[src/rtl/input_mod.sv]
// ---------------------------------------------------------------------------
// input_mod
// Input-side peripheral for the single-cycle CPU. While the CPU executes an
// input instruction, this block stalls the PC until the operator sets the
// switches and presses and releases the push-button. It then presents the
// captured switch word for exactly one cycle so the CPU can write it to a
// register.
//
// Ports:
//   clock       - system clock, rising edge
//   reset       - asynchronous reset, active-high
//   button      - raw push-button, active-low (0 = pressed), asynchronous
//   switches    - raw 18-bit switch bank, asynchronous
//   in_req      - CPU is executing an input instruction
//   stall       - freeze PC and register write
//   data_valid  - data_out is valid this cycle (one cycle per transaction)
//   data_out    - captured switch word, zero- or sign-extended to 32 bits
//   press_count - number of completed input transactions, wraps at 256
// ---------------------------------------------------------------------------
module input_mod #(
    parameter int DEBOUNCE_CYCLES = 50000,
    parameter bit SIGN_EXT        = 1'b0
) (
    input  logic        clock,
    input  logic        reset,
    input  logic        button,
    input  logic [17:0] switches,
    input  logic        in_req,
    output logic        stall,
    output logic        data_valid,
    output logic [31:0] data_out,
    output logic [7:0]  press_count
);

    localparam int CNT_W = (DEBOUNCE_CYCLES > 1) ? $clog2(DEBOUNCE_CYCLES) : 1;
    localparam logic [CNT_W-1:0] CNT_MAX = CNT_W'(DEBOUNCE_CYCLES - 1);

    typedef enum logic [1:0] {
        IDLE,
        WAIT_PRESS,
        WAIT_RELEASE,
        DONE
    } state_t;

    state_t            state;
    logic              button_p0;
    logic              button_p1;
    logic [17:0]       switches_p0;
    logic [17:0]       switches_p1;
    logic              button_db;
    logic [CNT_W-1:0]  db_cnt;
    logic              db_flip;
    logic              press_evt;
    logic              release_evt;

    function automatic logic [31:0] extend(input logic [17:0] sw);
        if (SIGN_EXT)
            return {{14{sw[17]}}, sw};
        else
            return {14'b0, sw};
    endfunction

    // Stage p0/p1: two-flop synchronisers on the asynchronous pins
    always_ff @(posedge clock or posedge reset) begin
        if (reset) begin
            button_p0   <= 1'b1;
            button_p1   <= 1'b1;
            switches_p0 <= '0;
            switches_p1 <= '0;
        end else begin
            button_p0   <= button;
            button_p1   <= button_p0;
            switches_p0 <= switches;
            switches_p1 <= switches_p0;
        end
    end

    // The debounced level flips on the same edge the counter saturates, so
    // press/release events are derived combinationally from that condition
    // and are naturally one cycle wide.
    assign db_flip     = (button_p1 != button_db) && (db_cnt == CNT_MAX);
    assign press_evt   = db_flip && !button_p1;
    assign release_evt = db_flip && button_p1;

    // Debounce: count consecutive cycles of disagreement
    always_ff @(posedge clock or posedge reset) begin
        if (reset) begin
            button_db <= 1'b1;
            db_cnt    <= '0;
        end else if (button_p1 == button_db) begin
            db_cnt <= '0;
        end else if (db_flip) begin
            button_db <= button_p1;
            db_cnt    <= '0;
        end else begin
            db_cnt <= db_cnt + 1'b1;
        end
    end

    // Handshake FSM; data_valid and press_count update on entry to DONE so
    // they line up with the cycle in which state == DONE.
    always_ff @(posedge clock or posedge reset) begin
        if (reset) begin
            state       <= IDLE;
            data_valid  <= 1'b0;
            data_out    <= '0;
            press_count <= '0;
        end else begin
            data_valid <= 1'b0;
            case (state)
                IDLE: begin
                    if (in_req)
                        state <= WAIT_PRESS;
                end
                WAIT_PRESS: begin
                    if (!in_req) begin
                        state <= IDLE;
                    end else if (press_evt) begin
                        data_out <= extend(switches_p1);
                        state    <= WAIT_RELEASE;
                    end
                end
                WAIT_RELEASE: begin
                    if (!in_req) begin
                        state <= IDLE;
                    end else if (release_evt) begin
                        data_valid  <= 1'b1;
                        press_count <= press_count + 8'd1;
                        state       <= DONE;
                    end
                end
                DONE: begin
                    state <= IDLE;
                end
                default: begin
                    state <= IDLE;
                end
            endcase
        end
    end

    // Zero-latency stall on the first in_req cycle; forced low while in reset.
    assign stall = in_req && !reset && (state != DONE);

endmodule

[config.mk]
export PLATFORM = ihp-sg13g2
export DESIGN_NAME = input_mod
export DESIGN_NICKNAME = d
export VERILOG_FILES = /design/src/rtl/input_mod.sv
export SDC_FILE = /design/constraint.sdc
export NUM_CORES = 1
export LEC_CHECK = 0
export BUFFER_PORTS_ARGS = -buffer_cell sg13g2_buf_2
export CAP_MARGIN = 10
export CORE_MARGIN = 20
export CORE_UTILIZATION = 45
export CTS_CLUSTER_SIZE = 7
export DETAILED_ROUTE_END_ITERATION = 8
export HOLD_SLACK_MARGIN = 0.06
export PLACE_DENSITY_LB_ADDON = 0.1
export SYNTH_ARGS = -nofsm -noshare
export SYNTH_HDL_FRONTEND = slang
export SYNTH_SLANG_ARGS = --single-unit
export TNS_END_PERCENT = 20
[constraint.sdc]
create_clock -name clock -period 1.7 [get_ports clock]
set_input_delay 0.17 -clock clock [delete_from_list [all_inputs] [get_ports clock]]
set_output_delay 0.17 -clock clock [all_outputs]
set_load 0.01 [all_outputs]
=== Word-level counts from Yosys, hierarchy flattened ===
Cells that the tools add are included.

* Bitwise logic cells: 1
* $add $sub $neg: 2
* Muxes and demuxes: 11
* Reduce and logical (&&, ||, !) cells: 12
* Equality and inequality tests: 10

{| class="wikitable"
|+ Operator list
! cell !! number
|-
| $mux W16 || 2
|-
| $add A16 B1 Y16 const B || 1
|-
| $eq A16 B16 Y1 const B || 1
|-
| $mux W2 || 5
|-
| $reduce_and A3 Y1 || 3
|-
| $add A8 B1 Y8 const B || 1
|-
| $pmux W2 S4 || 1
|-
| $ne A3 B3 Y1 const B || 2
|-
| $logic_and A1 B1 Y1 || 5
|-
| $eq A2 B2 Y1 const B || 2
|-
| $ne A2 B2 Y1 const B || 2
|-
| $mux W1 || 3
|-
| $eq A2 B1 Y1 const B || 1
|-
| $logic_not A1 Y1 || 2
|-
| $logic_not A2 Y1 || 1
|-
| $reduce_and A2 Y1 || 1
|-
| $eq A1 B1 Y1 || 1
|-
| $ne A1 B1 Y1 || 1
|-
| $not A1 Y1 || 1
|}

* Logic and storage cells: 46
* Input bits: 22
* Flip-flop bits (word level): 84

=== Depth between registers and ports, before layout ===
Gate-level depths: netlist of run 1.

* Depth in word-level cells: 6
* Gate-level depth with buffers: 8
* Depth with buffers taken out: 5

=== Worst setup path before layout of run 1 ===
Ideal clock, no wire load.

* Kind: input-to-output
* Start: input port reset
* End: output port stall
* Arrival time: 1.724 ns
* Stages: 3
* Slack: -0.194 ns
* Buffers on the path: 0
* Cells stage by stage: inv_1 > nand2_1 > a21oi_1

* Cells in the longest elaborated chain, start to end: 3

{| class="wikitable"
|+ Ends and longest elaborated chain
! element !! line !! text
|-
| from (decl) || 25 || <nowiki>input logic reset,</nowiki>
|-
| $logic_not A1 Y1 || 143 || <nowiki>assign stall = in_req && !reset && (state != DONE);</nowiki>
|-
| $logic_and A1 B1 Y1 (2 in a row) || 143 ||
|-
| to (decl) || 29 || <nowiki>output logic stall,</nowiki>
|}

Every way passes these cells.

=== Worst setup path after layout of run 1 ===
* Start: register db_cnt[0]
* End: register data_out[8]

* Cells in the longest elaborated chain, start to end: 4

{| class="wikitable"
|+ Ends and longest elaborated chain
! element !! line !! text
|-
| from (decl) || 51 || <nowiki>logic [CNT_W-1:0] db_cnt;</nowiki>
|-
| from (signal assigned) || 96 || <nowiki>db_cnt <= db_cnt + 1'b1;</nowiki>
|-
| $eq A16 B16 Y1 || 81 || <nowiki>assign db_flip = (button_p1 != button_db) && (db_cnt == CNT_MAX);</nowiki>
|-
| $logic_and A1 B1 Y1 || 81 ||
|-
| $logic_and A1 B1 Y1 || 82 || <nowiki>assign press_evt = db_flip && !button_p1;</nowiki>
|-
| $reduce_and A3 Y1 (no line) || n/a ||
|-
| to (signal assigned) || 119 || <nowiki>data_out <= extend(switches_p1);</nowiki>
|-
| to (decl) || 31 || <nowiki>output logic [31:0] data_out,</nowiki>
|}

Every way passes these cells.
A chain may end at the register's enable or synchronous reset.

==> results.yml, run 1 <==
yosys:
  synth_top_area_share_pct: 71.9
  synthTopCellsByCount: "dfrbpq_1 (84), nor2_1 (23), buf_1 (17)"
  synth_cells: 225
  yosys_warnings: 1
  ys_types: 26
  synth.avg_cell_area_sq_um: 25.4
  synth-main-ff-cell: "dfrbpq_1"
  synth_largest_area_cell: "dfrbpq_1"
  synthesis.area_sq_mm: 0.00572
  postSynthRegisterBits: 84
  synth_area_leaders: "dfrbpq_1 (72%), xnor2_1 (4.1%), mux2_2 (3.5%)"
  ys_seq_area_share_pct: 71.9
  yosysMostFrequentCell: "dfrbpq_1"
worst_setup_path:
  cp_slowest_cell: "dfrbpq_1"
  crit_chain: "and4_2 -> and4_1 -> and4_1 -> and4_1 -> buf_4 -> buf_1 -> mux2_2"
  cp_max_fo: 6
  critical-path-max-stage-delay_ns: 0.24
  crit_arrival_ns: 1.76
  crit_top_cell: "and4_1"
  ff2ff_path_depth: 7
  required_ns: 1.91
  start_kind: "flip-flop"
  critPathCaptureType: "flip-flop"
  path_class: "reg -> reg"
power_and_ir_drop:
  peakVddDrop_mv: 5.11
  intPower_uw: 3470
  pwr-share-clk_pct: 30.4
  power_frac_seq_pct: 67.2
  p_leak_uw: 0.375
  power_density_mw_per_mm2: 574
  power_switching_share_pct: 13.7
  p_total_uw: 4020
  p_sw_uw: 551
  pwr-share-comb_pct: 2.4
timing:
  drv_fanout: 1
  period_share_pct: 91.0
  worst_pin_slew_ns: 0.385
  skew_ns: 0.00260
  tns_ns: 0
  worst_slew_margin_rel_pct: 84.7
  hold_viol: 0
  setup_viol: 0
  drv_slew: 0
  clock.fmax_mhz: 646
  rsz0062_at_grt: "false"
  period_needed_ns: 1.55
final_layout:
  utilization_pct: 56.9
  area_delta_synth_final_pct: 22.3
  finalInstanceArea_sq_mm: 0.00700
  n_antenna_cell: 0
  final_layout_size_suffix_gt1_share_pct: 23.7
  fill_cells: 654
  nNetsFinal: 350
  fin_cells: 338
routing:
  wl_um: 8050
  firstDrtPassIters: 4
  wl_metal2_um: 4560
  antenna_left: 0
  wl_per_cell_um: 23.8
  drtIter0Drc: 45
  drc: 0
  metal3_length_um: 3470
  routed-wl-metal4_um: 25
  vias: 1739
  vias_per_cell: 5.14
cts:
  cts_resized: 0
  clock_latency_ns: 0.33
  cts_root_buf: "buf_4"
  clock_sinks: 84
  cts_setup_buffers: 0
  cts_buffers: 17
  h-tree-depth: 4
  ctsHoldBuffers: 20
  cts.clk_slew.worst_paths_ns: 0.03
  cts_tree: "done"
  clock_path_buffers: 2
floorplanning:
  die_y_um: 153
  core_area_sq_mm: 0.0123
  io_pins: 64
  rows: 29
  die_width_um: 153
  start_util_pct: 46.5
  die_area_sq_mm: 0.0233
  tap_cells: 0
global_routing:
  overflow: 0
  grt_use_metal3_pct: 7.93
  grt_usage_pct: 5.08
  grt_pass1_wl_um: 13200
  gr-max-usage-layer: "Metal2"
  grt_max_degree: 17
  antenna_found_initial: 0
  use_metal4_pct: 0
  grtUsagemetal2_pct: 13.0
  first_global_vias: 1970
run_status:
  status: "complete, but fails checks"
  violations: "fanout limit"
place:
  io_buffers: 49
  dp_hpwl_um: 6030
  gp_congestion: 0.518
  placed_cells: 289
  placedInstanceArea_sq_mm: 0.00622
flow_run:
  maxCapViolCount: 0
hold_path:
  hp-class: "in -> async"
path summary, 6_finish.rpt:
path	startpoint	to	slack (ns)
worst min-delay path	reset	switches_p1[4]	0.18
worst min register to register	switches_p0[11]	switches_p1[11]	0.19
worst max register to register	db_cnt[0]	data_out[8]	0.15
worst max-delay path	db_cnt[0]	data_out[8]	0.15
max in group asynchronous	reset	switches_p1[15]	1.15
min in group clock	switches_p0[11]	switches_p1[11]	0.19
stage by stage:
step	setup WS, ns	hold WS [ns]
5_1_grt	0.0520	0.193
3_3_place_gp	0.183	0.184
4_1_cts	0.137	0.171
3_5_place_dp	0.144	0.184
6_report	0.153	0.178
2_1_floorplan	0.272	0.184
state kept, by name (all words and copies together) (netlist names):
signal       flops
db_cnt          16
state            2
switches_p0     18
button_p0        1
switches_p1     18
button_db        1
data_valid       1
data_out        18
press_count      8
button_p1        1
worst max-delay path, delay by kind of cell, from the launching register on:
| family | cells | cell delay (ns) |
|---|---|---|
| buffers and inverters | 2 | 0.25 |
| AND/OR/NAND/NOR | 4 | 0.74 |
| flip-flops | 1 | 0.24 |
| multiplexers | 1 | 0.20 |
logic make-up after synthesis:
group	count (synthesis)	share of synthesized area, %
buf+inv	27	4.44
compound gates	3	0.539
xor+xnor	23	5.83
flops	84	71.9
other cells	1	0.127
simple gates	67	10.5
mux	20	6.66
cell usage in the layout, fill, tap and decap left out, drive strengths merged, types with 2 or more instances in the layout:
cell          n
buf          88
dfrbpq       84
nor2         23
dlygate4sd3  20
mux2         20
inv          19
xnor2        16
tielo        14
nand3         8
xor2          7
nand2         7
nand4         5
and4          5
nor3          4
or2           4
nor2b         3
nor4          3
nand2b        2
a21oi         2
and2          2
routing by layer:
| layer | vias up | part of all wire (%) |
|---|---|---|
| Metal5 | - | 0 |
| Metal4 | 0 | 0.31 |
| Metal3 | 10 | 43 |
| Metal2 | 724 | 57 |
| Metal1 | 1005 | - |
area by class of cell:
type | count | area [sq um] | area share [%]
inverters | 7 | 39.9 | 0.570
multi-input cells | 113 | 1350 | 19.3
clock buffers | 17 | 392 | 5.60
clock inverters | 12 | 65.3 | 0.933
repair buffers | 91 | 938 | 13.4
tie cells | 14 | 102 | 1.45
flip-flops and latches | 84 | 4120 | 58.8
power by group through the flow:
stage	sequential (uW)	clock [uW]	combinational (uW)
2_1_floorplan	2730	0	42.7
3_3_place_gp	2730	0	68.9
3_5_place_dp	2730	0	69.5
4_1_cts	2700	1260	98.3
5_1_grt	2700	1320	109
6_report	2700	1220	97.9
Note: power is estimated with default switching activity, not from simulation.
==> inputs of run 2 (changes only) <==
- clock period: 1.7 -> 1.45 ns (I/O delays scaled with it)
==> run 2 against run 1 <==
  * The flow still finishes with violations (fanout limit)
  * Clock power is 18% higher
  * Utilization increased by 0.65 points
  * Total power increased by 17%
  * Non-clock buffer count rose by 7
  * First-iteration DRC count down 8.9%
  * Largest power group unchanged
  * Highest routed layer unchanged
==> results.yml, run 2 (synthesis gave the netlist of run 1 again) <==
run_status:
  status: "complete, but fails checks"
  violations: "fanout limit"
routing:
  wl_um: 8310
  drc: 0
  vias: 1801
  antenna_left: 0
  firstDrtPassIters: 4
  vias_per_cell: 5.22
  wl_per_cell_um: 24.1
  drtIter0Drc: 41
timing:
  worst_pin_slew_ns: 0.290
  period_needed_ns: 1.38
  drv_slew: 0
  clock.fmax_mhz: 727
  rsz0062_at_grt: "false"
  tns_ns: 0
  holdWs_ns: 0.139
  final.setup.worst_slack_ns: 0.0749
  worst_slew_margin_rel_pct: 88.4
  hold_viol: 0
  setup_viol: 0
  period_share_pct: 94.8
  drv_fanout: 1
  skew_ns: 0.00390
cts:
  cts_buffers: 17
  cts.clk_slew.worst_paths_ns: 0.03
  cts_root_buf: "buf_4"
  clock_sinks: 84
  clock_path_buffers: 2
  cts_tree: "done"
  clock_latency_ns: 0.33
  h-tree-depth: 4
worst_setup_path:
  ff2ff_path_depth: 6
  r2r_slack_ns: 0.07
  r2r_end: "data_out[0]"
  r2r-start: "db_cnt[3]"
  required_ns: 1.66
  crit_arrival_ns: 1.59
  critPathCaptureType: "flip-flop"
  path_class: "reg -> reg"
  cp_max_fo: 8
  start_kind: "flip-flop"
floorplanning:
  core_area_sq_mm: 0.0123
  start_util_pct: 46.5
  io_pins: 64
  die_width_um: 153
  tap_cells: 0
  die_area_sq_mm: 0.0233
  die_y_um: 153
  rows: 29
place:
  dp_hpwl_um: 6090
  place_ws_ns: 0.0274
  placed_cells: 296
  gp_congestion: 0.519
  io_buffers: 49
flow_run:
  maxCapViolCount: 0
final_layout:
  utilization_pct: 57.5
  layout_commonest_cell: "dfrbpq_1"
  area_delta_synth_final_pct: 23.7
  nNetsFinal: 357
  final_cell_mix: "dfrbpq_1 (84), buf_2 (50), buf_1 (26)"
  reg.largest.list: "data_out (18), switches_p0 (18), switches_p1 (18)"
  fin_cells: 345
  final_layout_size_suffix_gt1_share_pct: 24.1
  n_antenna_cell: 0
global_routing:
  grt_max_degree: 17
  first_global_vias: 2067
  grt_pass1_wl_um: 13700
  antenna_found_initial: 0
  overflow: 0
  grt_usage_pct: 5.34
power_and_ir_drop:
  p_leak_uw: 0.372
  peakVddDrop_mv: 5.22
  power_density_mw_per_mm2: 667
hold_path:
  hp-class: "in -> async"
[run 2: cell count changes in the layout (fill, tap and decap cells not counted)]
cell / delta
buf_4: -1
buf_1: +5
buf_8: +2
and4_2: +1
buf_2: +1
and4_1: -1
[run 2: where the power goes]
group	internal, uW	switching [uW]
combinational	60.6	62.3
sequential	3150	9.53
clock	856	579
[run 2: cell type report]
type,count,area (sq um)
flip-flops and latches,84,4120
clock buffers,17,392
tie cells,14,102
fillers,645,5230
clock inverters,12,65.3
multi-input cells,113,1350
repair buffers,98,1020
inverters,7,39.9
[run 2: critical path, stage by stage, from the launching register on]
cell      delay [ns]
dfrbpq_1        0.18
and4_2          0.19
and4_1          0.17
and4_1          0.16
and4_2          0.27
buf_8           0.12
mux2_2          0.17
[run 2: metal layers]
layer   GRT usage [%]  vias to the layer above  wire length (um)
Metal4              0                        0                15
Metal1              -                     1018                 -
Metal2           13.4                      780              4720
Metal5              0                        -                 0
Metal3           8.51                        3              3570
[run 2: metrics by stage]
stage | cell area, sq um | power (uW)
after floorplan | 5820 | 3250
final | 7080 | 4720
after detailed placement | 6290 | 3280
after global placement | 6290 | 3280
after CTS | 7080 | 4770
after global routing | 7080 | 4870
[run 2: worst max path at each step]
stage | from | depth (start not counted) | slack [ns] | end
after floorplan | db_cnt[1] | 8 | 0.02 | data_out[10]
after global placement | db_cnt[3] | 6 | 0.07 | data_out[5]
after global routing | db_cnt[3] | 6 | 0.01 | data_out[0]
final | db_cnt[3] | 6 | 0.07 | data_out[0]
after CTS | db_cnt[3] | 6 | 0.01 | data_out[0]
after detailed placement | db_cnt[3] | 6 | 0.03 | data_out[0]
[run 2: what timing repair did]
action | CTS | global route
hold buffers | 20 | 0
hold endpoints to repair | 20 | 0
endpoints found under the setup margin | 0 | 12
setup buffers | 0 | 0
gates resized for setup | 0 | 1
==> inputs of run 3 (changes only) <==
- PLACE_DENSITY: default -> 0.7
- PLACE_DENSITY_LB_ADDON: 0.1 -> default
==> run 3 against run 2 <==
  * The run still ends with fanout limit unresolved
  * Clock-buffer cell count stayed put
  * Critical path type unchanged
  * Critical endpoint is now data_out[1]
  * Clock power hardly changed
  * Routed wire length decreased by 0.69%
  * Cell count shrank 0.58%
==> results.yml, run 3 (synthesis gave the netlist of run 1 again) <==
routing:
  vias_per_cell: 5.29
  wl_um: 8250
  drc: 0
  routed-wl-metal4_um: 165
  firstDrtPassIters: 4
  antenna_left: 0
  vias: 1815
  wl_per_cell_um: 24.1
  wl_metal2_um: 4890
  metal3_length_um: 3200
  drtIter0Drc: 84
  top_layer: "Metal4"
power_and_ir_drop:
  peakVddDrop_mv: 11.9
  p_leak_uw: 0.382
  p_total_uw: 4730
  intPower_uw: 4070
  pwr-share-clk_pct: 30.5
  power_density_mw_per_mm2: 670
  p_sw_uw: 656
  power_frac_seq_pct: 66.9
  power_switching_share_pct: 13.9
  pwr-share-comb_pct: 2.6
global_routing:
  grt_pass1_wl_um: 13000
  antenna_found_initial: 0
  first_global_vias: 1910
  grt_usage_pct: 5.10
  grt_max_degree: 17
  overflow: 0
worst_setup_path:
  r2r_end: "data_out[1]"
  cp_slowest_cell: "and4_2"
  critPathCaptureType: "flip-flop"
  crit_chain: "and4_2 -> and4_1 -> and4_1 -> and4_2 -> buf_4 -> mux2_2"
  cp_max_fo: 8
  crit_arrival_ns: 1.60
  start_kind: "flip-flop"
  ff2ff_path_depth: 6
  path_delay_family: "simple AND/OR/NAND/NOR gates"
  r2r-start: "db_cnt[3]"
  path_buf_inv: 1
  path_class: "reg -> reg"
  required_ns: 1.67
  r2r_slack_ns: 0.07
  critical-path-max-stage-delay_ns: 0.22
timing:
  setup_viol: 0
  tns_ns: 0
  final.setup.worst_slack_ns: 0.0651
  worst_slew_margin_rel_pct: 88.0
  worst_pin_slew_ns: 0.300
  skew_ns: 0.00296
  period_share_pct: 95.5
  hold_viol: 0
  drv_fanout: 1
  period_needed_ns: 1.38
  clock.fmax_mhz: 722
  drv_slew: 0
place:
  dp_hpwl_um: 6030
  placed_cells: 291
  place_ws_ns: -0.0178
  io_buffers: 49
  gp_congestion: 0.498
final_layout:
  nNetsFinal: 355
  layout_commonest_cell: "dfrbpq_1"
  final_cell_mix: "dfrbpq_1 (84), buf_2 (51), nor2_1 (23)"
  utilization_pct: 57.3
  area_delta_synth_final_pct: 23.3
  reg.largest.list: "data_out (18), switches_p0 (18), switches_p1 (18)"
  fin_cells: 343
  final_layout_size_suffix_gt1_share_pct: 24.5
  n_antenna_cell: 0
run_status:
  violations: "fanout limit"
  status: "complete, but fails checks"
cts:
  clock_sinks: 84
  clock_latency_ns: 0.33
  cts_root_buf: "buf_4"
  h-tree-depth: 4
  cts_buffers: 17
  clock_path_buffers: 2
  cts_tree: "done"
  cts.clk_slew.worst_paths_ns: 0.03
hold_path:
  hp-class: "reg -> reg"
  min_path_cells: 0
  min_to: "button_p1"
  hold_path.startpoint: "button_p0"
floorplanning:
  die_width_um: 153
  die_y_um: 153
  io_pins: 64
  die_area_sq_mm: 0.0233
  start_util_pct: 46.5
  core_area_sq_mm: 0.0123
  tap_cells: 0
  rows: 29
flow_run:
  maxCapViolCount: 0
run 3: cell count changes in the layout (fill, tap and decap cells not counted), sizes merged:
| cell | previous run | this run |
|---|---|---|
| buf | 95 | 92 |
| dlygate4sd3 | 20 | 21 |
run 3: how the worst max path moves through the flow:
stage / startpoint / end / slack, ns / cells after the start
after floorplan: db_cnt[1] / data_out[10] / 0.02 / 8
after detailed placement: db_cnt[3] / data_out[11] / -0.02 / 6
after CTS: db_cnt[3] / data_out[1] / 0.01 / 6
final: db_cnt[3] / data_out[1] / 0.07 / 6
after global routing: db_cnt[2] / data_out[1] / -0.005 / 6
after global placement: db_cnt[3] / data_out[14] / 0.05 / 6
run 3: layout make-up:
type	count	area (sq um)
clock inverters	12	65.3
multi-input cells	113	1350
fillers	602	5250
tie cells	14	102
repair buffers	96	994
flip-flops and latches	84	4120
clock buffers	17	392
inverters	7	39.9
run 3: power by group through the flow:
stage / Combinational [uW] / Sequential [uW] / Clock [uW]
after global routing: 136 / 3160 / 1560
after CTS: 122 / 3160 / 1470
final: 123 / 3160 / 1440
after detailed placement: 86.5 / 3190 / 0
after floorplan: 50.0 / 3200 / 0
after global placement: 85.7 / 3190 / 0
run 3: per-layer routing:
metal	up-vias	track usage, %
Metal2	777	14.2
Metal5	-	0
Metal3	26	7.10
Metal4	0	0
Metal1	1012	-
run 3: what timing repair did:
item	CTS	global route
hold buffers	21	0
cloned	0	0
hold endpoints to repair	21	0
endpoints found under the setup margin	16	16
resized for setup	2	0
setup buffers	0	2
pin swaps	0	1
run 3: per-stage QoR:
step           area (sq um)  hold slack, ns
3_5_place_dp           6240           0.184
5_1_grt                7060           0.192
6_report               7060           0.193
3_3_place_gp           6240           0.184
4_1_cts                7040           0.190
2_1_floorplan          5820           0.177
